**src/rtl/mem_arbiter_pkg.sv**
```systemverilog
// Shared definitions for the memory-port arbiter: FSM encodings, requester
// indices and the read value returned when an access times out.
package mem_arbiter_pkg;

  typedef enum logic [1:0] {
    ST_IDLE   = 2'd0,
    ST_ACCESS = 2'd1,
    ST_RESP   = 2'd2
  } state_t;

  localparam int REQ_FETCH = 0;
  localparam int REQ_DATA  = 1;
  localparam int REQ_DEBUG = 2;

  localparam logic [7:0] ERR_RDATA = 8'hFF;
  localparam int         CNT_W     = 8;

endpackage

```
**src/rtl/mem_arbiter_rr_pick.sv**
```systemverilog
// Combinational round-robin selector: first set request at or above ptr,
// wrapping modulo N. Reusable for any shared resource.
module rr_pick #(
  parameter int N     = 3,
  parameter int PTR_W = (N > 1) ? $clog2(N) : 1
) (
  input  logic [N-1:0]     req,
  input  logic [PTR_W-1:0] ptr,
  output logic [N-1:0]     onehot,
  output logic [PTR_W-1:0] index
);

  int   w_j;
  logic w_found;

  always_comb begin
    onehot  = '0;
    index   = '0;
    w_found = 1'b0;
    w_j     = 0;
    for (int k = 0; k < N; k++) begin
      w_j = int'(ptr) + k;
      if (w_j >= N) w_j = w_j - N;
      if (!w_found && req[w_j]) begin
        w_found     = 1'b1;
        onehot[w_j] = 1'b1;
        index       = PTR_W'(w_j);
      end
    end
  end

endmodule

```
**src/rtl/mem_arbiter.sv**
```systemverilog
// Round-robin arbiter sharing one 8-bit memory port between NUM_REQ
// requesters, one outstanding access, with a timeout on mem_ready.
module mem_arbiter
  import mem_arbiter_pkg::*;
#(
  parameter int NUM_REQ = 3,
  parameter int ADDR_W  = 8,
  parameter int TIMEOUT = 15
) (
  input  logic                      clk,
  input  logic                      rst_n,
  input  logic [NUM_REQ-1:0]        req,
  input  logic [NUM_REQ-1:0]        we,
  input  logic [NUM_REQ*ADDR_W-1:0] addr,
  input  logic [NUM_REQ*8-1:0]      wdata,
  output logic [NUM_REQ-1:0]        gnt,
  output logic [NUM_REQ-1:0]        ack,
  output logic [7:0]                rdata,
  output logic                      err,
  output logic                      busy,
  output logic                      mem_cs,
  output logic                      mem_we,
  output logic [ADDR_W-1:0]         mem_addr,
  output logic [7:0]                mem_wdata,
  input  logic [7:0]                mem_rdata,
  input  logic                      mem_ready
);

  localparam int PTR_W = (NUM_REQ > 1) ? $clog2(NUM_REQ) : 1;

  state_t             r_state, w_state_next;
  logic [PTR_W-1:0]   r_ptr, w_ptr_next;
  logic [PTR_W-1:0]   r_idx, w_idx_next;
  logic [NUM_REQ-1:0] r_gnt, w_gnt_next;
  logic [NUM_REQ-1:0] r_ack, w_ack_next;
  logic               r_err, w_err_next;
  logic [7:0]         r_rdata, w_rdata_next;
  logic [CNT_W-1:0]   r_cnt, w_cnt_next;
  logic               r_mem_we, w_mem_we_next;
  logic [ADDR_W-1:0]  r_mem_addr, w_mem_addr_next;
  logic [7:0]         r_mem_wdata, w_mem_wdata_next;

  logic [NUM_REQ-1:0] w_pick_onehot;
  logic [PTR_W-1:0]   w_pick_idx;

  rr_pick #(.N(NUM_REQ), .PTR_W(PTR_W)) u_rr_pick (
    .req    (req),
    .ptr    (r_ptr),
    .onehot (w_pick_onehot),
    .index  (w_pick_idx)
  );

  always_ff @(posedge clk or negedge rst_n) begin
    if (!rst_n) begin
      r_state     <= ST_IDLE;
      r_ptr       <= '0;
      r_idx       <= '0;
      r_gnt       <= '0;
      r_ack       <= '0;
      r_err       <= 1'b0;
      r_rdata     <= '0;
      r_cnt       <= '0;
      r_mem_we    <= 1'b0;
      r_mem_addr  <= '0;
      r_mem_wdata <= '0;
    end else begin
      r_state     <= w_state_next;
      r_ptr       <= w_ptr_next;
      r_idx       <= w_idx_next;
      r_gnt       <= w_gnt_next;
      r_ack       <= w_ack_next;
      r_err       <= w_err_next;
      r_rdata     <= w_rdata_next;
      r_cnt       <= w_cnt_next;
      r_mem_we    <= w_mem_we_next;
      r_mem_addr  <= w_mem_addr_next;
      r_mem_wdata <= w_mem_wdata_next;
    end
  end

  always_comb begin
    w_state_next     = r_state;
    w_ptr_next       = r_ptr;
    w_idx_next       = r_idx;
    w_gnt_next       = r_gnt;
    w_ack_next       = '0;
    w_err_next       = 1'b0;
    w_rdata_next     = r_rdata;
    w_cnt_next       = r_cnt;
    w_mem_we_next    = r_mem_we;
    w_mem_addr_next  = r_mem_addr;
    w_mem_wdata_next = r_mem_wdata;
    case (r_state)
      ST_IDLE: begin
        if (|req) begin
          w_gnt_next       = w_pick_onehot;
          w_idx_next       = w_pick_idx;
          w_mem_we_next    = we[w_pick_idx];
          w_mem_addr_next  = addr[w_pick_idx*ADDR_W +: ADDR_W];
          w_mem_wdata_next = wdata[w_pick_idx*8 +: 8];
          w_cnt_next       = '0;
          w_state_next     = ST_ACCESS;
        end
      end
      ST_ACCESS: begin
        w_cnt_next = r_cnt + 1'b1;
        // mem_ready takes priority over a coincident timeout
        if (mem_ready) begin
          if (!r_mem_we) w_rdata_next = mem_rdata;
          w_ack_next   = r_gnt;
          w_state_next = ST_RESP;
        end else if (r_cnt == CNT_W'(TIMEOUT - 1)) begin
          if (!r_mem_we) w_rdata_next = ERR_RDATA;
          w_ack_next   = r_gnt;
          w_err_next   = 1'b1;
          w_state_next = ST_RESP;
        end
      end
      ST_RESP: begin
        w_ptr_next   = (r_idx == PTR_W'(NUM_REQ - 1)) ? '0 : r_idx + 1'b1;
        w_gnt_next   = '0;
        w_state_next = ST_IDLE;
      end
      default: w_state_next = ST_IDLE;
    endcase
  end

  assign gnt       = r_gnt;
  assign ack       = r_ack;
  assign err       = r_err;
  assign rdata     = r_rdata;
  assign busy      = (r_state != ST_IDLE);
  assign mem_cs    = (r_state == ST_ACCESS);
  assign mem_we    = r_mem_we;
  assign mem_addr  = r_mem_addr;
  assign mem_wdata = r_mem_wdata;

endmodule
```
**config.mk**
```make
export PLATFORM = ihp-sg13g2
export DESIGN_NAME = mem_arbiter
export DESIGN_NICKNAME = d
export VERILOG_FILES = /design/src/rtl/mem_arbiter_pkg.sv /design/src/rtl/mem_arbiter_rr_pick.sv /design/src/rtl/mem_arbiter.sv
export SDC_FILE = /design/constraint.sdc
export NUM_CORES = 1
export LEC_CHECK = 0
export ABC_CLOCK_PERIOD_IN_PS = 1300
export BUFFER_PORTS_ARGS = -buffer_cell sg13g2_buf_2
export CELL_PAD_IN_SITES_DETAIL_PLACEMENT = 1
export CELL_PAD_IN_SITES_GLOBAL_PLACEMENT = 1
export CORE_AREA = 24 24 141 144
export DETAILED_ROUTE_END_ITERATION = 6
export DIE_AREA = 0 0 165 168
export GPL_TIMING_DRIVEN = 1
export PLACE_DENSITY = 0.82
export SYNTH_ARGS = -nofsm -noshare
export SYNTH_HDL_FRONTEND = slang
export SYNTH_SLANG_ARGS = --single-unit
```
**constraint.sdc**
```tcl
create_clock -name clk -period 1.3 [get_ports clk]
set_input_delay 0.26 -clock clk [delete_from_list [all_inputs] [get_ports clk]]
set_output_delay 0.26 -clock clk [all_outputs]
set_load 0.02 [all_outputs]
```
# Word-level counts from Yosys, hierarchy flattened
# Cells that the tools add are included.
# word_totals
reg_bits	46
latch_bits	0
ramBits	0
mem_bits_ro	0
in_bits	65
output_inout_bits	34
mem_count	0
# classes
n_addsub	7
mul	0
div_mod_pow	0
magnitude_cmp	10
n_eq_ne	6
shift	2
mux	47
n_bitwise	3
n_reduce_logical	18
# ops
operator	count
$ge A32 B1 Y1 const B	3
$lt A32 B4 Y1 const B	3
$mux W32	3
$ge A32 B3 Y1 const B	2
$sub A32 B3 Y32 const B	2
$shiftx A24 B6 Y8	2
$mux W8	5
$mux W3	7
$pmux W8 S2	1
$mux W1	15
$mux W2	7
$add A8 B1 Y8 const B	1
$bmux W1 S2	4
$eq A8 B4 Y1 const B	1
$reduce_and A2 Y1	4
$reduce_bool A2 Y1	4
$demux W1 S2	3
$or A3 B3 Y3	2
$pmux W3 S2	1
$logic_and A1 B1 Y1	5
$eq A2 B2 Y1 const B	2
$pmux W2 S2	1
$add A2 B1 Y3 const B	1
$add A2 B2 Y3 const B	1
12 further kinds	13

# Depth between registers and ports, before layout
# Gate-level depths: netlist of the first run.
# logic_depth
depth_word	14
depth_mapped	6
mapped_depth_nobuf	5

# Modules after synthesis
# Synthesis of the first run repeated with hierarchy kept, for this count alone.
# unflattened
cells_unflattened	241
area_unflattened_um2	4253.9
# modules_own_cells
mod	n_inst	cells_per_inst	area_each_um2
mem_arbiter	1	228	4139.6
rr_pick	1	13	114.3

# Worst setup path after synthesis of the first run
# Ideal clock, no wire load.
# synth_timing
path_kind	input to register
start	in req[2]
end	reg r_mem_addr[0], in the netlist mem_addr[0]
setup_time_ns	0.126
arrival_ns	0.841
t_required_ns	1.174
path_slack_ns	0.332
stages	6
path_buffers	2
cell_sequence	nor3_1 or2_1 buf_8 buf_4 nand2_1 o21ai_1
# synth_via
elab_chain_len	11
word_cells_on_any_way	21
cone_classes	shift (1); mux (14); reduce/logical (6)
# synth_lines
item	line	text
start, declared	mem_arbiter.sv:12	input logic [NUM_REQ-1:0] req,
$bmux W1 S2	mem_arbiter_rr_pick.sv:24	if (!w_found && req[w_j]) begin
$mux W1 (implied by the code) (2 in series)	mem_arbiter_rr_pick.sv:24	
$mux W1	mem_arbiter_rr_pick.sv:24	
$logic_not A1 Y1	mem_arbiter_rr_pick.sv:24	
$logic_and A1 B1 Y1	mem_arbiter_rr_pick.sv:24	
$mux W1	mem_arbiter_rr_pick.sv:24	
$logic_not A1 Y1	mem_arbiter_rr_pick.sv:24	
$logic_and A1 B1 Y1	mem_arbiter_rr_pick.sv:24	
$mux W2	mem_arbiter_rr_pick.sv:24	
$shiftx A24 B6 Y8	mem_arbiter.sv:99	w_mem_addr_next = addr[w_pick_idx*ADDR_W +: ADDR_W];
end signal, assigned	mem_arbiter.sv:76	r_mem_addr <= w_mem_addr_next;
end, declared	mem_arbiter.sv:40	logic [ADDR_W-1:0] r_mem_addr, w_mem_addr_next;
# Several ways; a longest one is shown, not always the timed one. The select of a mux whose other input is x is not followed.
# A chain may end at the register's enable or synchronous reset.

# Worst setup path in the final report of the first run
# layout_timing
start	reg r_ptr[1]
end	reg r_mem_wdata[5], in the netlist mem_wdata[5]
# layout_via
elab_chain_len	13
word_cells_on_any_way	30
cone_classes	add/sub (5); order compare (3); shift (1); mux (17); reduce/logical (4)
# layout_lines
item	line	text
start, declared	mem_arbiter.sv:32	logic [PTR_W-1:0] r_ptr, w_ptr_next;
start signal, assigned	mem_arbiter.sv:68	r_ptr <= w_ptr_next;
branches (longest 11 deep; another with $sub A32 B3 Y32)	n/a	
$mux W2 (*)	mem_arbiter_rr_pick.sv:24	
$shiftx A24 B6 Y8 (*)	mem_arbiter.sv:100	w_mem_wdata_next = wdata[w_pick_idx*8 +: 8];
end signal, assigned	mem_arbiter.sv:77	r_mem_wdata <= w_mem_wdata_next;
end, declared	mem_arbiter.sv:41	logic [7:0] r_mem_wdata, w_mem_wdata_next;
# Every way passes the cells marked *. The select of a mux whose other input is x is not followed.

==> metrics.txt, run 1 <==
CTS root buf buf_4; area of the core 13700 µm²; GRT Total Usage 6.82%; Yosys Warn Count 1; max-slew violation count 0; vias 2913; DP Worst Slack 0.0242 ns; Max Cap Viol 0; die area 27700 µm²; required time worst endpoint 1.40 ns; CTS tree built; cell depth of the worst hold path 3; fmax 812 MHz; IO Pins 99; H-tree depth 3; CP max stage cell a221oi_1; initial antenna violation count 0; area delta synth->final 21.9%; TNS Setup 0 ns; final design utilization 48.4%; Clk Latency, worst-skew pair 0.23 ns; antenna-violating nets left 0; clk buf depth 2; vias per inst 5.70; critical path class flip-flop to flip-flop; data arrival time of the worst path 1.33 ns; initial drt markers 198; Die W 165 µm; Synth Register Bits 46; Post-Layout Inst Area 6620 µm²; actual slew at the worst max-slew pin 0.375 ns; DRC viols 0; Synth Instances 370; Simple-Gate Fraction of Synth Area 22.9%; Startpoint Class flip-flop; Reg clk slew, reported paths 0.05 ns; RD Place Congestion 0.520; ratio of cells with drive above 1 in the final layout 29.0%; VDD IR-drop max 12300 µV; Filler cells 1027; fraction of synthesized area in multiplexers 0.668%; worst reg2reg path depth 6; period utilization 94.7%; syn nets 435; synthesized area 5430 µm²; XOR/XNOR Fraction of Synth Area 1.34%; proportion of synthesized chip area in sequential cells 41.5%; CP Capture Type flip-flop; Tot Pwr 5.82 mW; status complete, no violations; WL final 13800 µm; first-pass GRT wire length 21600 µm; routed length per instance 27.0 µm; vias in the first global route 3278; Max FO, Critical Path 4; # clock sinks 46; Placed Area 6420 µm²; post-synth cell types 29; GRT overflow 0; Die Y 168 µm; Port Buf Inserts 98; largest net degree at the start of global routing 9; # setup viols final 0; Rows 31; Final HPWL DP 11700 µm; TritonCTS buffer count 9; most used cells in the layout excluding fill and tap cells 115 x buf_2, 59 x nand2_1, 55 x inv_1; largest family of logic cells by synthesized area simple AND/OR/NAND/NOR gates; crit-path max cell delay 0.25 ns; # Taps 0; crit path cell chain xnor2_1, a221oi_1, buf_4, buf_1, nor4_2, o21ai_1; Worst slew margin 85.0%; Period minus WS final 1.23 ns; skew final 0.00502 ns; final worst slack 0.0692 ns; starting density of the core 39.7%; most common library cell in the layout ignoring fill and taps buf_2; 1st-pass router iterations 4; leakage power 415 nW; post-layout net count 576; power density over cell area 880 nW/µm²; max-fanout violation count 0; final hold violations 0; # diodes 0; mean post-synth cell area 14.7 µm²; post-synthesis compound-gate area fraction 21.5%; Tightest Hold Check Type input pin to flip-flop
==> synth_stat cells <==
library cell  count  area [µm²]
a21o_1           18         229
a21oi_1          47         426
a21oi_2           1        14.5
a221oi_1         18         261
a22oi_1           1        10.8
and2_1            3        27.2
buf_1             7        50.8
buf_16            1        45.4
buf_2            12         109
buf_4             3        43.5
buf_8             5         118
dfrbpq_1         46        2250
inv_1            53         288
mux2_1            2        36.3
nand2_1          59         428
nand2b_1          7        63.5
nand3_1           2        18.1
nand3b_1          3        38.1
nor2_1           19         138
nor2_2            1        10.9
nor2b_1           2        18.1
nor3_1            6        54.4
nor4_1            3        32.7
nor4_2           17         370
o21ai_1          25         227
or2_1             2        18.1
or3_1             1        12.7
or4_1             1        14.5
xnor2_1           5        72.6
==> stage by stage <==
| step | std cells | hold WS (ns) |
|---|---|---|
| floorplan | 370 | 0.268 |
| global placement | 494 | 0.274 |
| detailed placement | 494 | 0.279 |
| CTS | 505 | 0.202 |
| global route | 511 | 0.182 |
| finish | 511 | 0.205 |
==> worst paths after layout <==
kind / startpoint / slack [ns] / end
min reg2reg: mem_addr[5]$_DFFE_PN0P_ / 0.29 / mem_addr[5]$_DFFE_PN0P_
min in group asynchronous: rst_n / 0.27 / rdata[0]$_DFFE_PN0P_
max in group asynchronous: rst_n / 0.64 / mem_we$_DFFE_PN0P_
max reg2reg: r_ptr[1]$_DFFE_PN0P_ / 0.07 / mem_wdata[5]$_DFFE_PN0P_
max: r_ptr[1]$_DFFE_PN0P_ / 0.07 / mem_wdata[5]$_DFFE_PN0P_
min: mem_rdata[4] / 0.21 / rdata[4]$_DFFE_PN0P_
==> layer usage <==
metal   GRT usage, %  wire length, µm  vias to the layer above
Metal5             0                0                        -
Metal4             0              118                        0
Metal3          10.6             5930                       28
Metal2          17.3             7740                     1314
Metal1             -                -                     1571
==> flip-flops by register name (all words and copies together) (netlist names) <==
register,flops
err,1
ack,3
r_state,2
gnt,3
r_idx,2
r_cnt,8
mem_we,1
mem_wdata,8
rdata,8
mem_addr,8
r_ptr,2
==> worst max-delay path: cells and delay by family (launching register included) <==
kind                   cells  cell delay, ns
AO/OA/AOI/OAI              2            0.36
AND/OR/NAND/NOR            1            0.08
buffers and inverters      2            0.31
XOR/XNOR                   1            0.13
flip-flops                 1            0.22
==> cell type report <==
class / count / area [µm²] / area share, %
clock inverters: 2 / 10.9 / 0.164
flip-flops and latches: 46 / 2260 / 34.1
clock buffers: 9 / 131 / 1.97
inverters: 53 / 288 / 4.36
repair buffers: 158 / 1410 / 21.3
multi-input cells: 243 / 2520 / 38.1
==> logic make-up (layout without fill, tap and decap cells) <==
group           after synthesis  after routing
buf+inv                      81            222
mux                           2              2
xor+xnor                      5              5
compound gates              110            110
simple gates                126            126
flops                        46             46
==> report_power, final <==
group | internal [mW] | switching (mW) | total [mW]
clock network | 0.259 | 0.312 | 0.571
logic | 0.971 | 1.39 | 2.36
registers | 2.67 | 0.220 | 2.89
total | 3.90 | 1.92 | 5.82
==> what timing repair did <==
action / CTS / global route
endpoints found under the hold margin: 0 / 0
hold buffers: 0 / 0
setup endpoints to repair: 0 / 13
resized for setup: 0 / 6
setup buffers: 0 / 6
Power figures use the tool's default switching activity.
==> run 2: changes to the inputs <==
- CORE_AREA: 24 24 141 144 -> 20 20 137 140
- DIE_AREA: 0 0 165 168 -> 0 0 157 160
- SETUP_SLACK_MARGIN: default -> 0.3
==> run 2 against run 1 <==
  * Clock skew about the same
  * Setup slack improved by 0.15 ns
  * Die area decreased by 9.4%
  * Global-route usage increased by 0.47 points
  * Maximum frequency increased by 14%
  * Routed wire length increased by 0.17%
  * Non-clock buffer count increased by 12
  * Clock-buffer cell count unchanged
  * Utilization increased by 2.2 points
  * Register-to-register slack improved by 0.15 ns
  * Critical endpoint is now mem_wdata[1]$_DFFE_PN0P_
  * Largest power group unchanged
==> metrics.txt, run 2 (synthesized netlist as in run 1, its figures left out) <==
Startpoint Class flip-flop; area of the core 13700 µm² (unchanged); RSZ-0062 raised after global routing true; Max FO, Critical Path 8 (+4); Max Cap Viol 0 (unchanged); Worst slew margin 90.8% (+5.8 points); largest net degree at the start of global routing 9 (unchanged); status complete, no violations; cell family with most CP delay compound AO/OA/AOI/OAI gates; DP Worst Slack 0.0490 ns (+0.0248 ns); ratio of cells with drive above 1 in the final layout 33.5% (+4.5 points); crit-path max cell delay 0.23 ns (-0.02 ns); Rows 31 (unchanged); fmax 928 MHz (+14%); TNS Setup 0 ns (unchanged); antenna-violating nets left 0 (unchanged); Die W 157 µm (-4.8%); max-fanout violation count 0 (unchanged); final design utilization 50.6% (+2.2 points); RD Place Congestion 0.527 (+1.4%); critical path class flip-flop to flip-flop; # setup viols final 0 (unchanged); Filler cells 1010 (-1.7%); Tightest Hold Check Type input pin to flip-flop; final hold violations 0 (unchanged); H-tree depth 3 (unchanged); min-delay src mem_rdata[6]; CP Capture Type flip-flop; GRT Total Usage 7.29% (+0.47 points); final worst slack 0.223 ns (+0.154 ns); die area 25100 µm² (-9.4%); leakage power 402 nW (-3.3%); DRC viols 0 (unchanged); # diodes 0 (unchanged); Routed Metal3 length 6110 µm (+3.0%); period utilization 82.9% (-12 points); reg-to-reg startpoint r_ptr[1]$_DFFE_PN0P_; routed length per instance 26.4 µm (-2.1%); CTS tree built; first-pass GRT wire length 21100 µm (-2.6%); Worst R2R Setup Slack 0.22 ns (+0.15 ns); Clk Latency, worst-skew pair 0.23 ns (about the same); # Taps 0 (unchanged); initial antenna violation count 0 (unchanged); TritonCTS buffer count 9 (unchanged); DR WL Metal4 76 µm (-36%); data arrival time of the worst path 1.18 ns (-0.15 ns); clk buf depth 2 (unchanged); Final HPWL DP 11100 µm (-5.0%); post-layout net count 588 (+2.1%); Buf+Inv Stages, Crit Path 2 (unchanged); vias in the first global route 3256 (-0.67%); vias 2980 (+2.3%); required time worst endpoint 1.41 ns (about the same); Reg clk slew, reported paths 0.05 ns (about the same); VDD IR-drop max 11900 µV (-3.1%); CTS root buf buf_4; placed cells 489 (-1.0%); Hold Buf Count CTS 0 (unchanged); crit path cell chain xnor2_1, a221oi_1, buf_4, buf_8, a21o_1, o21ai_1; multi-input logic area 2610 µm² (+3.4%); max-slew violation count 0 (unchanged); CP max stage cell dfrbpq_2; initial drt markers 116 (-41%); Worst Setup SP r_ptr[1]$_DFFE_PN0P_; Metal2 wire length 7620 µm (-1.5%); most used cells in the layout excluding fill and tap cells 111 x buf_2, 58 x nand2_1, 54 x inv_1; # clock sinks 46 (unchanged); starting density of the core 39.7% (unchanged); Die Y 160 µm (-4.8%); 1st-pass router iterations 4 (unchanged); Register Area 2270 µm² (+0.56%); vias per inst 5.70 (about the same); WL final 13800 µm (+0.17%); IO Pins 99 (unchanged); Period minus WS final 1.08 ns (-0.154 ns); actual slew at the worst max-slew pin 0.230 ns (-0.145 ns); power density over cell area 891 nW/µm² (+1.3%); skew final 0.00519 ns (+0.000161 ns); area delta synth->final 27.3%; most common library cell in the layout ignoring fill and taps buf_2; Port Buf Inserts 98 (unchanged); fin cells 523 (+2.3%); GRT overflow 0 (unchanged)
[run 2: changes by cell type in the layout (fill, tap and decap cells not counted), moves of 4 or more]
cell,previous run,this run
buf_2,115,111
a21oi_1,47,39
a21oi_2,1,9
dfrbpq_2,1,8
buf_8,3,9
buf_1,39,47
dfrbpq_1,45,38
[run 2: worst paths after layout]
check / endpoint / cells past startpoint
max: mem_wdata[1]$_DFFE_PN0P_ / 6
min: rdata[6]$_DFFE_PN0P_ / 3
max reg2reg: mem_wdata[1]$_DFFE_PN0P_ / 6
min reg2reg: ack[1]$_DFF_PN0_ / 1
max in group asynchronous: r_ptr[0]$_DFFE_PN0P_ / 4
min in group asynchronous: mem_wdata[1]$_DFFE_PN0P_ / 1
[run 2: area by class of cell]
type / instances / share of cell area (%)
clock buffers: 9 / 1.89
clock inverters: 2 / 0.157
inverters: 53 / 4.25
multi-input cells: 243 / 37.7
flip-flops and latches: 46 / 32.8
repair buffers: 170 / 23.2
[run 2: through the flow]
step | power, mW | area (µm²) | hold slack [ns]
3_3_place_gp | 5.13 | 6320 | 0.272
4_1_cts | 5.97 | 6700 | 0.199
6_report | 6.16 | 6910 | 0.208
2_1_floorplan | 4.48 | 5430 | 0.268
3_5_place_dp | 5.22 | 6320 | 0.277
5_1_grt | 6.52 | 6910 | 0.194
[run 2: what timing repair did]
item,in CTS,in global routing
setup buffers,9,14
setup endpoints to repair,32,36
hold endpoints to repair,0,0
pin swaps,29,19
gates resized for setup,30,23
[run 2: metal layers]
metal,track usage (%),share of wire [%],up-vias
Metal5,0,0.051,-
Metal3,11.7,44,22
Metal1,-,-,1593
Metal4,0,0.55,3
Metal2,18.1,55,1362
[run 2: worst min-delay path, stage by stage]
cell,delay (ns)
buf_2,0.05
nor2_1,0.04
a21oi_2,0.03
[run 2: where the power goes]
part           internal (mW)  switching (mW)  total [mW]
sequential              2.68           0.240        2.92
combinational           1.19            1.49        2.68
clock                  0.259           0.301       0.560
==> run 3: changes to the inputs <==
- ABC_AREA: default -> 1
- ABC_CLOCK_PERIOD_IN_PS: 1300 -> 880
- CORE_AREA: 20 20 137 140 -> 20 20 139 142
- DIE_AREA: 0 0 157 160 -> 0 0 159 162
- PLACE_DENSITY: 0.82 -> 0.78
- clock period: 1.3 -> 0.88 ns (I/O delays scaled with it)
==> run 3 against run 2 <==
  * The run now ends with negative setup slack unresolved
  * First-iteration DRC count is 100% higher
  * Utilization rose by 8.2 points
  * Via count is 16% higher
  * Critical endpoint is now mem_wdata[6]$_DFFE_PN0P_
  * Sequential share of layout area shrank 4.5 points
  * Final area up 18%
==> metrics.txt, run 3 <==
status complete, but fails checks; failing checks negative setup slack; max-slew violation count 0 (unchanged); final worst slack -0.598 ns (-0.821 ns); Worst Setup SP r_ptr[1]$_DFFE_PN0P_; area delta synth->final 69.1%; H-tree depth 3 (unchanged); fmax 676 MHz (-27%); leakage power 364 nW (-9.4%); required time worst endpoint 1.00 ns (-0.41 ns); vias per inst 5.84 (+2.4%); most used cells in the layout excluding fill and tap cells 86 x buf_2, 82 x buf_1, 62 x buf_8; clk buf depth 2 (unchanged); RR Endpoint mem_wdata[6]$_DFFE_PN0P_; min-delay src mem_ready; GRT overflow 0 (unchanged); max-fanout violation count 0 (unchanged); most common library cell in the layout ignoring fill and taps buf_2; hold endpoint err$_DFF_PN0_; synthesized area 4830 µm² (-11%); area of the core 13900 µm² (+1.6%); IO Pins 99 (unchanged); Startpoint Class flip-flop; first-pass GRT wire length 25800 µm (+22%); RSZ-0062 raised after global routing true; data arrival time of the worst path 1.60 ns (+0.42 ns); Tightest Hold Check Type input pin to flip-flop; Max Cap Viol 0 (unchanged); Die Y 162 µm (+1.3%); ratio of cells with drive above 1 in the final layout 48.2% (+15 points); Max FO, Critical Path 6 (-2); Synth Instances 356 (-3.8%); worst hold margin 0.0776 ns (-0.131 ns); Period minus WS final 1.48 ns (+0.401 ns); vias in the first global route 3441 (+5.7%); mean post-synth cell area 13.6 µm² (-7.6%); primary flip-flop cell chosen by synthesis mapping dfrbpq_1; top post-synthesis cells by area dfrbpq_1 47%, nand2_1 8.6%, nand3_1 7.9%; VDD IR-drop max 13400 µV (+12%); critical path class flip-flop to flip-flop; Synth Register Bits 46 (unchanged); post-layout net count 652 (+11%); cell depth of the worst hold path 2 (-1); Port Buf Inserts 98 (unchanged); Worst slew margin 91.9% (+1.0 points); antenna-violating nets left 0 (unchanged); syn nets 421 (-3.2%); CTS tree built; Yosys Warn Count 1 (unchanged); 1st-pass router iterations 4 (unchanged); Synth area leader dfrbpq_1; Clk Latency, worst-skew pair 0.24 ns (about the same); DRC viols 0 (unchanged); period utilization 168% (+85 points); CTS root buf buf_4; largest net degree at the start of global routing 9 (unchanged); GRT Total Usage 9.01% (+1.7 points); # Taps 0 (unchanged); initial drt markers 235 (+100%); Worst R2R Setup Slack -0.60 ns (-0.82 ns); RD Place Congestion 0.565 (+7.2%); actual slew at the worst max-slew pin 0.204 ns (-0.0259 ns); # clock sinks 46 (unchanged); proportion of synthesized chip area in sequential cells 46.7% (+5.2 points); Rows 31 (unchanged); CP Capture Type flip-flop; Post-synth top cells 65 x inv_1, 57 x nand2_1, 46 x dfrbpq_1; Synth top area share 46.7% (+5.2 points); TritonCTS buffer count 9 (unchanged); Final HPWL DP 11000 µm (-0.59%); initial antenna violation count 0 (unchanged); most frequent cell after synthesis inv_1; TNS Setup -17.71 ns (-17.71 ns); Tot Pwr 13.6 mW (+120%); final hold violations 0 (unchanged); Reg clk slew, reported paths 0.05 ns (about the same); vias 3449 (+16%); power density over cell area 1660 nW/µm² (+87%); # setup viols final 46 (+46); Filler cells 967 (-4.3%); # diodes 0 (unchanged); worst reg2reg path depth 10 (+4); Hold Buf Count CTS 0 (unchanged); reg-to-reg startpoint r_ptr[1]$_DFFE_PN0P_; starting density of the core 34.7% (-5.0 points); die area 25800 µm² (+2.5%); post-synth cell types 26 (-10%); Die W 159 µm (+1.3%); WL final 19100 µm (+38%); skew final 0.00655 ns (+0.00137 ns); routed length per instance 32.3 µm (+22%)
[run 3: metal layers]
layer	GRT usage (%)	up-vias	wire (µm)
Metal4	0.0715	0	1100
Metal5	0	-	0
Metal1	-	1616	-
Metal2	26.9	1688	11200
Metal3	11.2	145	6780
[run 3: worst max-delay path by stage]
stage / depth (start not counted) / slack (ns) / end
after floorplan: 11 / -0.31 / mem_addr[1]$_DFFE_PN0P_
after global placement: 10 / -0.35 / mem_addr[3]$_DFFE_PN0P_
after detailed placement: 10 / -0.43 / mem_wdata[4]$_DFFE_PN0P_
after CTS: 12 / -0.41 / mem_wdata[6]$_DFFE_PN0P_
after global routing: 11 / -0.63 / mem_wdata[6]$_DFFE_PN0P_
final: 10 / -0.60 / mem_wdata[6]$_DFFE_PN0P_
[run 3: layout make-up]
class / count / area, µm² / share of cell area, %
repair buffers: 231 / 2880 / 35.3
inverters: 68 / 432 / 5.29
flip-flops and latches: 46 / 2310 / 28.3
clock inverters: 2 / 10.9 / 0.133
multi-input cells: 231 / 2370 / 29.0
clock buffers: 13 / 160 / 1.96
[run 3: cell families (layout without fill, tap and decap cells)]
family | Yosys count | after routing | synth area share (%)
simple gates | 197 | 197 | 35.5
buf+inv | 79 | 314 | 10.7
flops | 46 | 46 | 46.7
compound gates | 32 | 32 | 6.47
xor+xnor | 2 | 2 | 0.602
[run 3: timing repair]
action                     CTS  global route
resized for setup          112            45
setup buffers               33            24
setup endpoints to repair   80            80
pin swaps                   18            26
[run 3: power by group]
group          total (mW)  internal, mW  switching [mW]
Clock               0.989         0.436           0.553
Combinational        7.96          4.13            3.83
Sequential           4.63          4.15           0.481
[run 3: per-stage QoR]
stage / utilization (%) / setup slack (ns) / area (µm²) / cells
6_report: 58.7 / -0.598 / 8160 / 591
5_1_grt: 58.7 / -0.633 / 8160 / 591
4_1_cts: 56.0 / -0.411 / 7780 / 567
3_5_place_dp: 47.0 / -0.428 / 6530 / 519
3_3_place_gp: 47.0 / -0.353 / 6530 / 519
2_1_floorplan: - / -0.309 / 5000 / 356
[run 3: worst max-delay path, cell delays in order, from the launching register on]
cell and delay, ns:
dfrbpq_2 0.24, xnor2_1 0.18, nand2_1 0.11, nand2_2 0.10
nor2_2 0.10, nand3_1 0.17, buf_4 0.14, buf_2 0.10
nand3_1 0.06, nand3_1 0.10, nand2_1 0.06
